--- src/rtl/mips_cpu_muldiv_unit.sv ---
// Iterative MULT/MULTU/DIV/DIVU unit owning HI/LO; one product/quotient bit per clock.
// Signed ops run on magnitudes and are sign-corrected in a single FIX cycle.
module mips_cpu_muldiv_unit #(
  parameter int WIDTH = 32,
  parameter int CNT_W = 6
) (
  input  logic             clk,
  input  logic             rst_n,
  input  logic             start,
  input  logic [5:0]       op,
  input  logic [WIDTH-1:0] rs_content,
  input  logic [WIDTH-1:0] rt_content,
  input  logic             flush,
  output logic             busy,
  output logic             done,
  output logic             div_zero,
  output logic [WIDTH-1:0] hi,
  output logic [WIDTH-1:0] lo
);

  localparam logic [5:0] F_MULT  = 6'h18;
  localparam logic [5:0] F_MULTU = 6'h19;
  localparam logic [5:0] F_DIV   = 6'h1A;
  localparam logic [5:0] F_DIVU  = 6'h1B;
  localparam logic [5:0] F_MTHI  = 6'h11;
  localparam logic [5:0] F_MTLO  = 6'h13;

  typedef enum logic [1:0] {S_IDLE, S_MUL, S_DIV, S_FIX} state_t;

  state_t               state;
  logic [CNT_W-1:0]     cnt;
  logic [2*WIDTH-1:0]   p;        // {acc/remainder, multiplier/quotient}
  logic [WIDTH-1:0]     opnd;     // multiplicand or divisor magnitude
  logic                 neg_lo;   // product sign (MUL) or quotient sign (DIV)
  logic                 neg_hi;   // remainder sign: follows the dividend
  logic                 dz;
  logic                 is_div;

  // Operand magnitudes for issue
  logic             signed_op, a_neg, b_neg;
  logic [WIDTH-1:0] a_mag, b_mag;

  assign signed_op = (op == F_MULT) || (op == F_DIV);
  assign a_neg     = signed_op & rs_content[WIDTH-1];
  assign b_neg     = signed_op & rt_content[WIDTH-1];
  assign a_mag     = a_neg ? -rs_content : rs_content;
  assign b_mag     = b_neg ? -rt_content : rt_content;

  // Shift-add step: add multiplicand into the upper half, then shift right with carry
  logic [WIDTH:0]     mul_sum;
  logic [2*WIDTH-1:0] mul_next;
  assign mul_sum  = {1'b0, p[2*WIDTH-1:WIDTH]} + (p[0] ? {1'b0, opnd} : '0);
  assign mul_next = {mul_sum, p[WIDTH-1:1]};

  // Restoring-divide step: remainder < divisor, so the shifted value fits WIDTH+1 bits
  logic [WIDTH:0]     rem_sh, div_diff;
  logic               div_ge;
  logic [2*WIDTH-1:0] div_next;
  assign rem_sh   = {p[2*WIDTH-1:WIDTH], p[WIDTH-1]};
  assign div_diff = rem_sh - {1'b0, opnd};
  assign div_ge   = rem_sh >= {1'b0, opnd};
  assign div_next = div_ge ? {div_diff[WIDTH-1:0], p[WIDTH-2:0], 1'b1}
                           : {rem_sh[WIDTH-1:0],   p[WIDTH-2:0], 1'b0};

  // Sign correction applied in FIX
  logic [2*WIDTH-1:0] prod_fix;
  logic [WIDTH-1:0]   quo_fix, rem_fix;
  assign prod_fix = neg_lo ? -p : p;
  assign quo_fix  = dz ? '1 : (neg_lo ? -p[WIDTH-1:0] : p[WIDTH-1:0]);
  assign rem_fix  = neg_hi ? -p[2*WIDTH-1:WIDTH] : p[2*WIDTH-1:WIDTH];

  logic cnt_last;
  assign cnt_last = (cnt == CNT_W'(WIDTH-1));

  always_ff @(posedge clk) begin
    if (!rst_n) begin
      state    <= S_IDLE;
      cnt      <= '0;
      p        <= '0;
      opnd     <= '0;
      neg_lo   <= 1'b0;
      neg_hi   <= 1'b0;
      dz       <= 1'b0;
      is_div   <= 1'b0;
      busy     <= 1'b0;
      done     <= 1'b0;
      div_zero <= 1'b0;
      hi       <= '0;
      lo       <= '0;
    end else begin
      done     <= 1'b0;
      div_zero <= 1'b0;
      case (state)
        S_IDLE: begin
          if (start && !flush) begin
            case (op)
              F_MULT, F_MULTU: begin
                p      <= {{WIDTH{1'b0}}, b_mag};
                opnd   <= a_mag;
                neg_lo <= a_neg ^ b_neg;
                neg_hi <= 1'b0;
                dz     <= 1'b0;
                is_div <= 1'b0;
                cnt    <= '0;
                busy   <= 1'b1;
                state  <= S_MUL;
              end
              F_DIV, F_DIVU: begin
                p      <= {{WIDTH{1'b0}}, a_mag};
                opnd   <= b_mag;
                neg_lo <= a_neg ^ b_neg;
                neg_hi <= a_neg;
                dz     <= (rt_content == '0);
                is_div <= 1'b1;
                cnt    <= '0;
                busy   <= 1'b1;
                state  <= S_DIV;
              end
              F_MTHI: begin
                hi   <= rs_content;
                done <= 1'b1;
              end
              F_MTLO: begin
                lo   <= rs_content;
                done <= 1'b1;
              end
              default: ;
            endcase
          end
        end
        S_MUL, S_DIV: begin
          if (flush) begin
            busy  <= 1'b0;
            state <= S_IDLE;
          end else begin
            p   <= (state == S_MUL) ? mul_next : div_next;
            cnt <= cnt + 1'b1;
            if (cnt_last) state <= S_FIX;
          end
        end
        S_FIX: begin
          busy  <= 1'b0;
          state <= S_IDLE;
          if (!flush) begin
            if (is_div) begin
              hi <= rem_fix;
              lo <= quo_fix;
            end else begin
              hi <= prod_fix[2*WIDTH-1:WIDTH];
              lo <= prod_fix[WIDTH-1:0];
            end
            done     <= 1'b1;
            div_zero <= dz;
          end
        end
        default: begin
          busy  <= 1'b0;
          state <= S_IDLE;
        end
      endcase
    end
  end

endmodule
--- config.mk ---
export PLATFORM = ihp-sg13g2
export DESIGN_NAME = mips_cpu_muldiv_unit
export DESIGN_NICKNAME = d
export VERILOG_FILES = /design/src/rtl/mips_cpu_muldiv_unit.sv
export SDC_FILE = /design/constraint.sdc
export NUM_CORES = 1
export LEC_CHECK = 0
export ABC_AREA = 1
export BUFFER_PORTS_ARGS = -buffer_cell sg13g2_buf_2
export CORE_UTILIZATION = 62
export DETAILED_ROUTE_END_ITERATION = 8
export PLACE_DENSITY = 0.83
export SLEW_MARGIN = 20
export SYNTH_ARGS = -nofsm -noshare
export SYNTH_HDL_FRONTEND = slang
export SYNTH_SLANG_ARGS = --single-unit
--- constraint.sdc ---
create_clock -name clk -period 4.35 [get_ports clk]
set_input_delay 0.2175 -clock clk [delete_from_list [all_inputs] [get_ports clk]]
set_output_delay 0.2175 -clock clk [all_outputs]
set_load 0.02 [all_outputs]
==> impl_metrics.env, run 1 <==
export IMPL_dpl_hpwl_um=61000
export IMPL_grt_pass1_vias=15900
export IMPL_violations="max-fanout violations"
export IMPL_antenna_found_initial=0
export IMPL_crit_top_cell="nand2_2"
export IMPL_synth_cell_types=35
export IMPL_maxSlewHeadroom=0.815
export IMPL_worstSkewPairLatency_ns=0.38
export IMPL_finalNetCount=2710
export IMPL_cts_max_path_buffers=3
export IMPL_area_growth_pct=13.5
export IMPL_cts_tree="done"
export IMPL_cellLeakagePower_nw=921
export IMPL_fin_crit_ns=3.95
export IMPL_peakVddDrop_uv=16900
export IMPL_tap_cell_count=0
export IMPL_gp_congestion=0.560
export IMPL_synth_most_common_cell="nand2_1"
export IMPL_final_cell_area_um2=30800
export IMPL_start_util=0.626
export IMPL_arrival_ns=4.20
export IMPL_dpl_instance_area_um2=29300
export IMPL_grt_pass1_wl_um=112000
export IMPL_crit_type="flop to flop"
export IMPL_drc=0
export IMPL_tns_ns=0
export IMPL_cts_hold_buffers_added=0
export IMPL_grt_overflow_total=0
export IMPL_placed_cells=2585
export IMPL_crit_fanout=7
export IMPL_netlist_instances=2310
export IMPL_die_width_um=244
export IMPL_timing_fmax_mhz=253
export IMPL_rows=55
export IMPL_cts_resized=0
export IMPL_ys_top_cells_by_area="dfrbpq_1, a21oi_1, nand2_1"
export IMPL_status="finished, violations left"
export IMPL_powerDensity_nw_per_um2=279
export IMPL_cp_required_ns=4.60
export IMPL_clkSinkCount=175
export IMPL_synth_commonest_cells="nand2_1, a21oi_1, o21ai_1, inv_1, nor2_1"
export IMPL_hold_path_class="primary input to flop"
export IMPL_instances_no_fill=2649
export IMPL_post_route_util=0.710
export IMPL_synth_top_area_share=0.315
export IMPL_portBuffers=140
export IMPL_hold_viol_final=0
export IMPL_drtAntennaViolNets=0
export IMPL_rsz0062_at_grt="false"
export IMPL_grt_max_degree=17
export IMPL_synth_seq_cells=175
export IMPL_maxCapViolations=0
export IMPL_drv_slew=0
export IMPL_cts_setup_buffers=0
export IMPL_wire_per_inst_um=28.4
export IMPL_synth_area_leader_cell="dfrbpq_1"
export IMPL_whs_ns=0.0760
export IMPL_max_stage_delay_ns=0.24
export IMPL_critPathLaunchType="flop"
export IMPL_n_fill_cell=2260
export IMPL_synth_area_um2=27200
export IMPL_die_area_um2=59700
export IMPL_setup_ws_ns=0.400
export IMPL_cts_htree_levels=5
export IMPL_worst_pin_slew_ns=0.465
export IMPL_yosysWarnings=1
export IMPL_core_area_um2=43400
export IMPL_drive_gt1_frac=0.0917
export IMPL_die_y_um=244
export IMPL_clkTransAtPathRegs_ns=0.03
export IMPL_power_mw=8.60
export IMPL_grt_use_total=0.163
export IMPL_drv_fanout=1
export IMPL_syn_avg_cell_area_um2=11.8
export IMPL_end_kind="flop"
export IMPL_synth_top_flop_cell="dfrbpq_1"
export IMPL_cts_buffers=49
export IMPL_drt_iter0_markers=1939
export IMPL_root_buffer="buf_8"
export IMPL_setup_viol=0
export IMPL_num_antenna_cells=0
export IMPL_critPathSlowestCell="o21ai_1"
export IMPL_first_pass_iters=5
export IMPL_ys_seq_area_frac=0.315
export IMPL_pin_count=141
export IMPL_post_place_ws_ns=0.548
export IMPL_post_route_period_util=0.908
export IMPL_wirelength_um=75100
export IMPL_avgViaCountPerCell=6.62
export IMPL_finalClockSkew_ns=0.0166
export IMPL_num_vias=17500
## sequential cells by signal, summed over array words and instances (netlist names), 2 cells and up
name	count
lo	32
p	64
hi	32
state	2
cnt	6
opnd	32
## placed cells by master (no fill, tap or decap), types with 2 or more instances in the layout
cell type | netlist | layout
nand2_2 | 14 | 14
xnor2_1 | 82 | 82
a22oi_1 | 16 | 16
or2_1 | 2 | 2
buf_1 | 168 | 179
a221oi_1 | 54 | 54
nand3_1 | 122 | 122
a21o_1 | 8 | 8
and2_1 | 3 | 3
nand2_1 | 394 | 394
inv_2 | 8 | 8
nand3b_1 | 14 | 14
a21oi_1 | 363 | 363
nor2_1 | 185 | 185
buf_16 | 0 | 16
nor3_2 | 7 | 7
nor3_1 | 52 | 52
nor2b_1 | 30 | 30
xor2_1 | 40 | 40
o21ai_1 | 232 | 232
a21oi_2 | 4 | 4
nor2_2 | 16 | 16
dfrbpq_1 | 175 | 175
nor4_1 | 6 | 6
tiehi | 1 | 175
inv_8 | 2 | 2
buf_2 | 40 | 140
nand4_1 | 8 | 8
buf_8 | 3 | 33
nand2b_1 | 50 | 50
inv_1 | 200 | 215
## power by group
group | internal, mW | total (mW) | switching (mW)
Clock | 1.10 | 1.70 | 0.594
Combinational | 1.28 | 4.01 | 2.73
Sequential | 2.65 | 2.90 | 0.249
Total | 5.03 | 8.60 | 3.57
## final timing paths
check / start / slack [ns] / to / cells past startpoint
worst max-delay path: p[0] / 0.40 / hi[19] / 35
worst min-delay path: rs_content[3] / 0.08 / lo[3] / 3
worst max register to register: p[0] / 0.40 / hi[19] / 35
worst min register to register: cnt[1] / 0.28 / cnt[1] / 2
## cell type report
type	count	area (um2)	share of cell area
tie cells	175	1270	0.0412
repair buffers	319	2570	0.0833
flip-flops and latches	175	8570	0.278
inverters	211	1190	0.0387
clock buffers	49	1500	0.0488
multi-input cells	1705	15600	0.507
clock inverters	15	81.6	0.00265
## worst max-delay path: cells and delay by family, from the launching register on
| family | cells | cell delay (ns) |
|---|---|---|
| AOI/OAI and AO/OA | 5 | 0.76 |
| buffers and inverters | 1 | 0.09 |
| DFF | 1 | 0.22 |
| and+or+nand+nor | 29 | 2.77 |
## logic make-up after synthesis
group,share of synthesized area
xor gates and xnor gates,0.0652
buffers and inverters,0.108
DFF,0.315
and+or+nand+nor,0.271
other,0.000267
AOI/OAI and AO/OA,0.240
## layer usage
layer | wire length (um) | GRT usage | vias up
Metal1 | - | - | 8261
Metal2 | 34600 | 0.414 | 7954
Metal3 | 29200 | 0.228 | 1299
Metal4 | 11100 | 0.0353 | 22
Metal5 | 134 | 0 | -
Note: power is estimated with default switching activity, not from simulation.
==> run 2: changes to the inputs <==
- CORE_UTILIZATION: 62 -> 56
- PLACE_DENSITY: 0.83 -> 0.79
- clock period: 4.35 -> 3.2 ns (I/O delays scaled with it)
==> run 2 against run 1 <==
Compared with the run above:
- the run ends with max-fanout violations, negative setup slack unresolved
- largest cell class unchanged
- flip-flop and latch count did not move
- critical path depth grew 5
- worst hold slack lost 0.028 ns
- die area is 9.1% higher
- routed wire length increased by 13%
- via count increased by 8.8%
- total power increased by 77%
- largest power group unchanged
- combinational power increased by 120%
- sequential power grew 36%
- clock-buffer cell count unchanged
- utilization up 1.3 points
==> impl_metrics.env, run 2 (synthesis results as in run 1) <==
export IMPL_switching_share=0.394
export IMPL_arrival_ns=4.12
export IMPL_dpl_hpwl_um=61900
export IMPL_gp_congestion=0.576
export IMPL_cellLeakagePower_nw=1030
export IMPL_powerDensity_nw_per_um2=445
export IMPL_finalNetCount=3038
export IMPL_setup_ws_ns=-0.664
export IMPL_num_vias=19100
export IMPL_cts_htree_levels=5
export IMPL_seq_power_share=0.258
export IMPL_tns_ns=-15.68
export IMPL_layout_commonest_cell="buf_1"
export IMPL_setup_viol=60
export IMPL_grt_max_degree=17
export IMPL_finalClockSkew_ns=0.00938
export IMPL_drv_fanout=1
export IMPL_fin_crit_ns=3.86
export IMPL_hold_path_class="primary input to flop"
export IMPL_whs_path_depth=3
export IMPL_cts_tree="done"
export IMPL_grt_pass1_vias=17000
export IMPL_timing_fmax_mhz=259
export IMPL_die_y_um=255
export IMPL_die_width_um=255
export IMPL_maxCapViolations=0
export IMPL_wirelength_um=84600
export IMPL_drc=0
export IMPL_worst_pin_slew_ns=0.381
export IMPL_clkTransAtPathRegs_ns=0.03
export IMPL_drt_iter0_markers=2009
export IMPL_largest_register_ff_count=64
export IMPL_dpl_instance_area_um2=30200
export IMPL_avgViaCountPerCell=6.41
export IMPL_crit_fanout=3
export IMPL_worstSkewPairLatency_ns=0.38
export IMPL_status="finished, violations left"
export IMPL_wl_metal4_um=14100
export IMPL_cp_required_ns=3.46
export IMPL_num_antenna_cells=0
export IMPL_final_cell_area_um2=34300
export IMPL_grt_pass1_wl_um=121000
export IMPL_wl_metal2_um=38700
export IMPL_power_frac_comb=0.591
export IMPL_core_area_um2=47400
export IMPL_max_stage_delay_ns=0.21
export IMPL_cts_buffers=49
export IMPL_violations="max-fanout violations, negative setup slack"
export IMPL_wire_per_inst_um=28.4
export IMPL_power_switching_mw=6.01
export IMPL_first_pass_iters=5
export IMPL_critPathSlowestCell="dfrbpq_2"
export IMPL_peakVddDrop_uv=23100
export IMPL_portBuffers=140
export IMPL_mostFrequentLayoutCells="buf_1, a21oi_1, nand2_1"
export IMPL_n_fill_cell=2248
export IMPL_post_route_period_util=1.21
export IMPL_p_clk_frac=0.152
export IMPL_rows=57
export IMPL_maxSlewHeadroom=0.848
export IMPL_r2r_cells=40
export IMPL_start_util=0.574
export IMPL_die_area_um2=65200
export IMPL_grt_overflow_total=0
export IMPL_area_growth_pct=26.1
export IMPL_post_route_util=0.724
export IMPL_pin_count=141
export IMPL_hold_viol_final=0
export IMPL_intPower_mw=9.23
export IMPL_crit_type="flop to flop"
export IMPL_cts_max_path_buffers=3
export IMPL_crit_top_cell="nand2_2"
export IMPL_root_buffer="buf_8"
export IMPL_tap_cell_count=0
export IMPL_grt_use_total=0.160
export IMPL_antenna_found_initial=0
export IMPL_clkSinkCount=175
export IMPL_rsz0062_at_grt="true"
export IMPL_drive_gt1_frac=0.139
export IMPL_drtAntennaViolNets=0
export IMPL_top_register="p"
export IMPL_drv_slew=0
export IMPL_end_kind="flop"
export IMPL_wl_metal3_um=31500
export IMPL_critPathLaunchType="flop"
[run 2: repair_timing]
item,CTS,global route
pin swaps,8,88
setup endpoints to repair,33,83
setup buffers,161,112
gates resized for setup,21,177
cloned,0,0
hold buffers,0,1
endpoints found under the hold margin,0,1
[run 2: cell type report]
type                       instances  area (um2)  share of cell area
inverter                         211        1250              0.0365
timing repair buffer             647        5470               0.160
sequential                       175        8580               0.250
clock inverter                    15        81.6             0.00238
clock buffer                      49        1500              0.0439
tie                              175        1270              0.0370
multi-input combinational       1705       16100               0.470
[run 2: final timing paths]
kind	startpoint	endpoint	slack (ns)
hold / removal	rs_content[8]	lo[8]	0.05
setup reg to reg	p[2]	hi[28]	-0.66
hold reg to reg	cnt[4]	cnt[4]	0.29
setup / recovery	p[2]	hi[28]	-0.66
[run 2: power by group through the flow]
stage	Clock [mW]	Sequential, mW	Combinational, mW
after CTS	2.29	3.91	6.64
after floorplan	0	3.81	3.99
after global routing	2.40	3.95	9.63
after detailed placement	0	3.93	5.88
final	2.31	3.93	9.01
after global placement	0	3.92	5.77
[run 2: metrics by stage]
stage	hold WS (ns)	worst slack [ns]	cells	power [mW]
6_report	0.0475	-0.664	2977	15.2
5_1_grt	0.0153	-0.899	2977	16.0
4_1_cts	0.0123	-0.104	2936	12.8
3_5_place_dp	0.277	-0.175	2712	9.81
3_3_place_gp	0.272	-0.00947	2712	9.68
2_1_floorplan	0.265	0.0784	2484	7.81
[run 2: metal layers]
layer	GRT usage	up-vias	share of wire
Metal5	0	-	0.0044
Metal3	0.216	1537	0.37
Metal1	-	8931	-
Metal2	0.400	8562	0.46
Metal4	0.0490	54	0.17
[run 2: worst max-delay path: cells and delay by family, from the launching register on]
family	cells	cell delay [ns]
AND/OR/NAND/NOR	32	2.86
buffers and inverters	5	0.37
AO/OA/AOI/OAI	2	0.23
flip-flops	1	0.21
XOR/XNOR	1	0.10
==> run 3: changes to the inputs <==
--- a/config.mk
+++ b/config.mk
@@ -9,5 +9,7 @@
 export BUFFER_PORTS_ARGS = -buffer_cell sg13g2_buf_2
-export CORE_UTILIZATION = 56
+export CELL_PAD_IN_SITES_DETAIL_PLACEMENT = 0
+export CELL_PAD_IN_SITES_GLOBAL_PLACEMENT = 1
+export CORE_UTILIZATION = 42
 export DETAILED_ROUTE_END_ITERATION = 8
-export PLACE_DENSITY = 0.79
+export PLACE_DENSITY_LB_ADDON = 0.1
 export SLEW_MARGIN = 20
--- a/constraint.sdc
+++ b/constraint.sdc
@@ -3,2 +3,2 @@
 set_output_delay 0.16 -clock clk [all_outputs]
-set_load 0.02 [all_outputs]
+set_load 0.005 [all_outputs]
==> run 3 against run 2 <==
Compared with the run above:
- setup slack better by 0.18 ns
- via count down 0.96%
- first-iteration DRC count is 29% lower
- clock-buffer cell count stayed put
- largest cell class unchanged
- cell area rose by 5.4%
- highest routed layer unchanged
- worst hold slack worse by 0.034 ns
- critical path type unchanged
- routed wire length is 6.0% higher
- combinational power grew 5.8%
- non-clock buffer count grew 198
- sequential power barely moved
- the flow still finishes with violations (max-fanout violations, negative setup slack)
- final cell count increased by 6.7%
==> impl_metrics.env, run 3 (synthesis results as in run 1) <==
export IMPL_status="finished, violations left"
export IMPL_violations="max-fanout violations, negative setup slack"
export IMPL_fin_crit_ns=3.68
export IMPL_clkTransAtPathRegs_ns=0.03
export IMPL_area_growth_pct=32.9
export IMPL_largest_register_ff_count=64
export IMPL_drt_iter0_markers=1423
export IMPL_cts_tree="done"
export IMPL_final_cell_area_um2=36100
export IMPL_wire_per_inst_um=28.3
export IMPL_drc=0
export IMPL_num_antenna_cells=0
export IMPL_drtAntennaViolNets=0
export IMPL_cts_htree_levels=5
export IMPL_die_area_um2=83700
export IMPL_crit_type="flop to flop"
export IMPL_maxCapViolations=0
export IMPL_cp_required_ns=3.46
export IMPL_rows=66
export IMPL_top_register="p"
export IMPL_wirelength_um=89700
export IMPL_num_vias=18900
export IMPL_power_frac_comb=0.605
export IMPL_p_clk_frac=0.147
export IMPL_critPathLaunchType="flop"
export IMPL_grt_pass1_wl_um=128000
export IMPL_first_pass_iters=5
export IMPL_grt_pass1_vias=17500
export IMPL_maxSlewHeadroom=0.838
export IMPL_crit_fanout=2
export IMPL_n_fill_cell=3780
export IMPL_die_width_um=289
export IMPL_placed_cells=2793
export IMPL_whs_ns=0.0136
export IMPL_timing_fmax_mhz=271
export IMPL_hold_path_class="primary input to flop"
export IMPL_worst_pin_slew_ns=0.406
export IMPL_arrival_ns=3.95
export IMPL_clkSinkCount=175
export IMPL_mostFrequentLayoutCells="buf_1, a21oi_1, nand2_1"
export IMPL_end_kind="flop"
export IMPL_pin_count=141
export IMPL_hold_viol_final=0
export IMPL_core_area_um2=63300
export IMPL_setup_ws_ns=-0.485
export IMPL_grt_use_total=0.135
export IMPL_post_route_period_util=1.15
export IMPL_dpl_instance_area_um2=30900
export IMPL_root_buffer="buf_8"
export IMPL_grt_max_degree=17
export IMPL_cts_buffers=49
export IMPL_switching_share=0.385
export IMPL_seq_power_share=0.248
export IMPL_gp_congestion=0.520
export IMPL_layout_commonest_cell="buf_1"
export IMPL_cts_max_path_buffers=3
export IMPL_start_util=0.429
export IMPL_finalClockSkew_ns=0.0118
export IMPL_die_y_um=289
export IMPL_crit_top_cell="buf_1"
export IMPL_instances_no_fill=3175
export IMPL_antenna_found_initial=1
export IMPL_power_switching_mw=6.06
export IMPL_avgViaCountPerCell=5.95
export IMPL_cellLeakagePower_nw=1860
export IMPL_critPathSlowestCell="dfrbpq_2"
export IMPL_dpl_hpwl_um=69600
export IMPL_grt_overflow_total=0
export IMPL_drv_slew=0
export IMPL_worstSkewPairLatency_ns=0.39
export IMPL_portBuffers=140
export IMPL_tap_cell_count=0
export IMPL_max_stage_delay_ns=0.21
export IMPL_setup_viol=55
export IMPL_powerDensity_nw_per_um2=436
export IMPL_finalNetCount=3236
export IMPL_rsz0062_at_grt="true"
export IMPL_drive_gt1_frac=0.147
export IMPL_power_mw=15.8
export IMPL_drv_fanout=1
export IMPL_intPower_mw=9.69
export IMPL_peakVddDrop_uv=19200
[run 3: final cells by class]
cell class | instances | area [um2] | area share
Multi-Input combinational cell | 1705 | 16200 | 0.449
Sequential cell | 175 | 8590 | 0.238
Timing Repair Buffer | 845 | 7190 | 0.199
Clock buffer | 49 | 1500 | 0.0416
Tie cell | 175 | 1270 | 0.0352
Inverter | 211 | 1260 | 0.0348
Clock inverter | 15 | 81.6 | 0.00226
[run 3: repair_timing]
item	4_1_cts	5_1_grt
gates resized for setup	40	224
pin swaps	16	90
setup endpoints to repair	23	78
hold buffers	4	0
setup buffers	214	193
hold endpoints to repair	4	0
[run 3: per-layer routing]
metal | global-route usage | wire, um | vias to the layer above
Metal2 | 0.338 | 44800 | 8685
Metal5 | 0 | 92 | -
Metal1 | - | - | 9314
Metal4 | 0.0206 | 8310 | 11
Metal3 | 0.198 | 36500 | 890
[run 3: stage by stage]
stage	util	setup slack, ns	TNS, ns
2_1_floorplan	-	0.0784	0
3_3_place_gp	0.487	-0.118	-0.899
3_5_place_dp	0.487	-0.230	-3.18
4_1_cts	0.540	-0.0305	-0.0724
5_1_grt	0.570	-0.741	-28.49
6_report	0.570	-0.485	-9.06
[run 3: final timing paths]
kind	startpoint	to	slack, ns	cells after the start
worst max-delay path	p[2]	lo[28]	-0.48	42
worst min-delay path	flush	div_zero	0.01	2
worst max register to register	p[2]	lo[28]	-0.48	42
worst min register to register	cnt[3]	cnt[3]	0.28	2
[run 3: power by group through the flow]
stage | combinational (mW) | clock [mW] | sequential (mW)
2_1_floorplan | 3.99 | 0 | 3.72
3_3_place_gp | 6.10 | 0 | 3.93
3_5_place_dp | 6.12 | 0 | 3.93
4_1_cts | 6.71 | 2.32 | 3.91
5_1_grt | 10.3 | 2.42 | 3.96
6_report | 9.53 | 2.31 | 3.92
[run 3: critical path: cells and delay by family (launching register included)]
family / cells / cell delay (ns)
compound gates: 2 / 0.23
xor+xnor: 1 / 0.09
flops: 1 / 0.21
buf+inv: 17 / 1.19
simple gates: 22 / 1.84
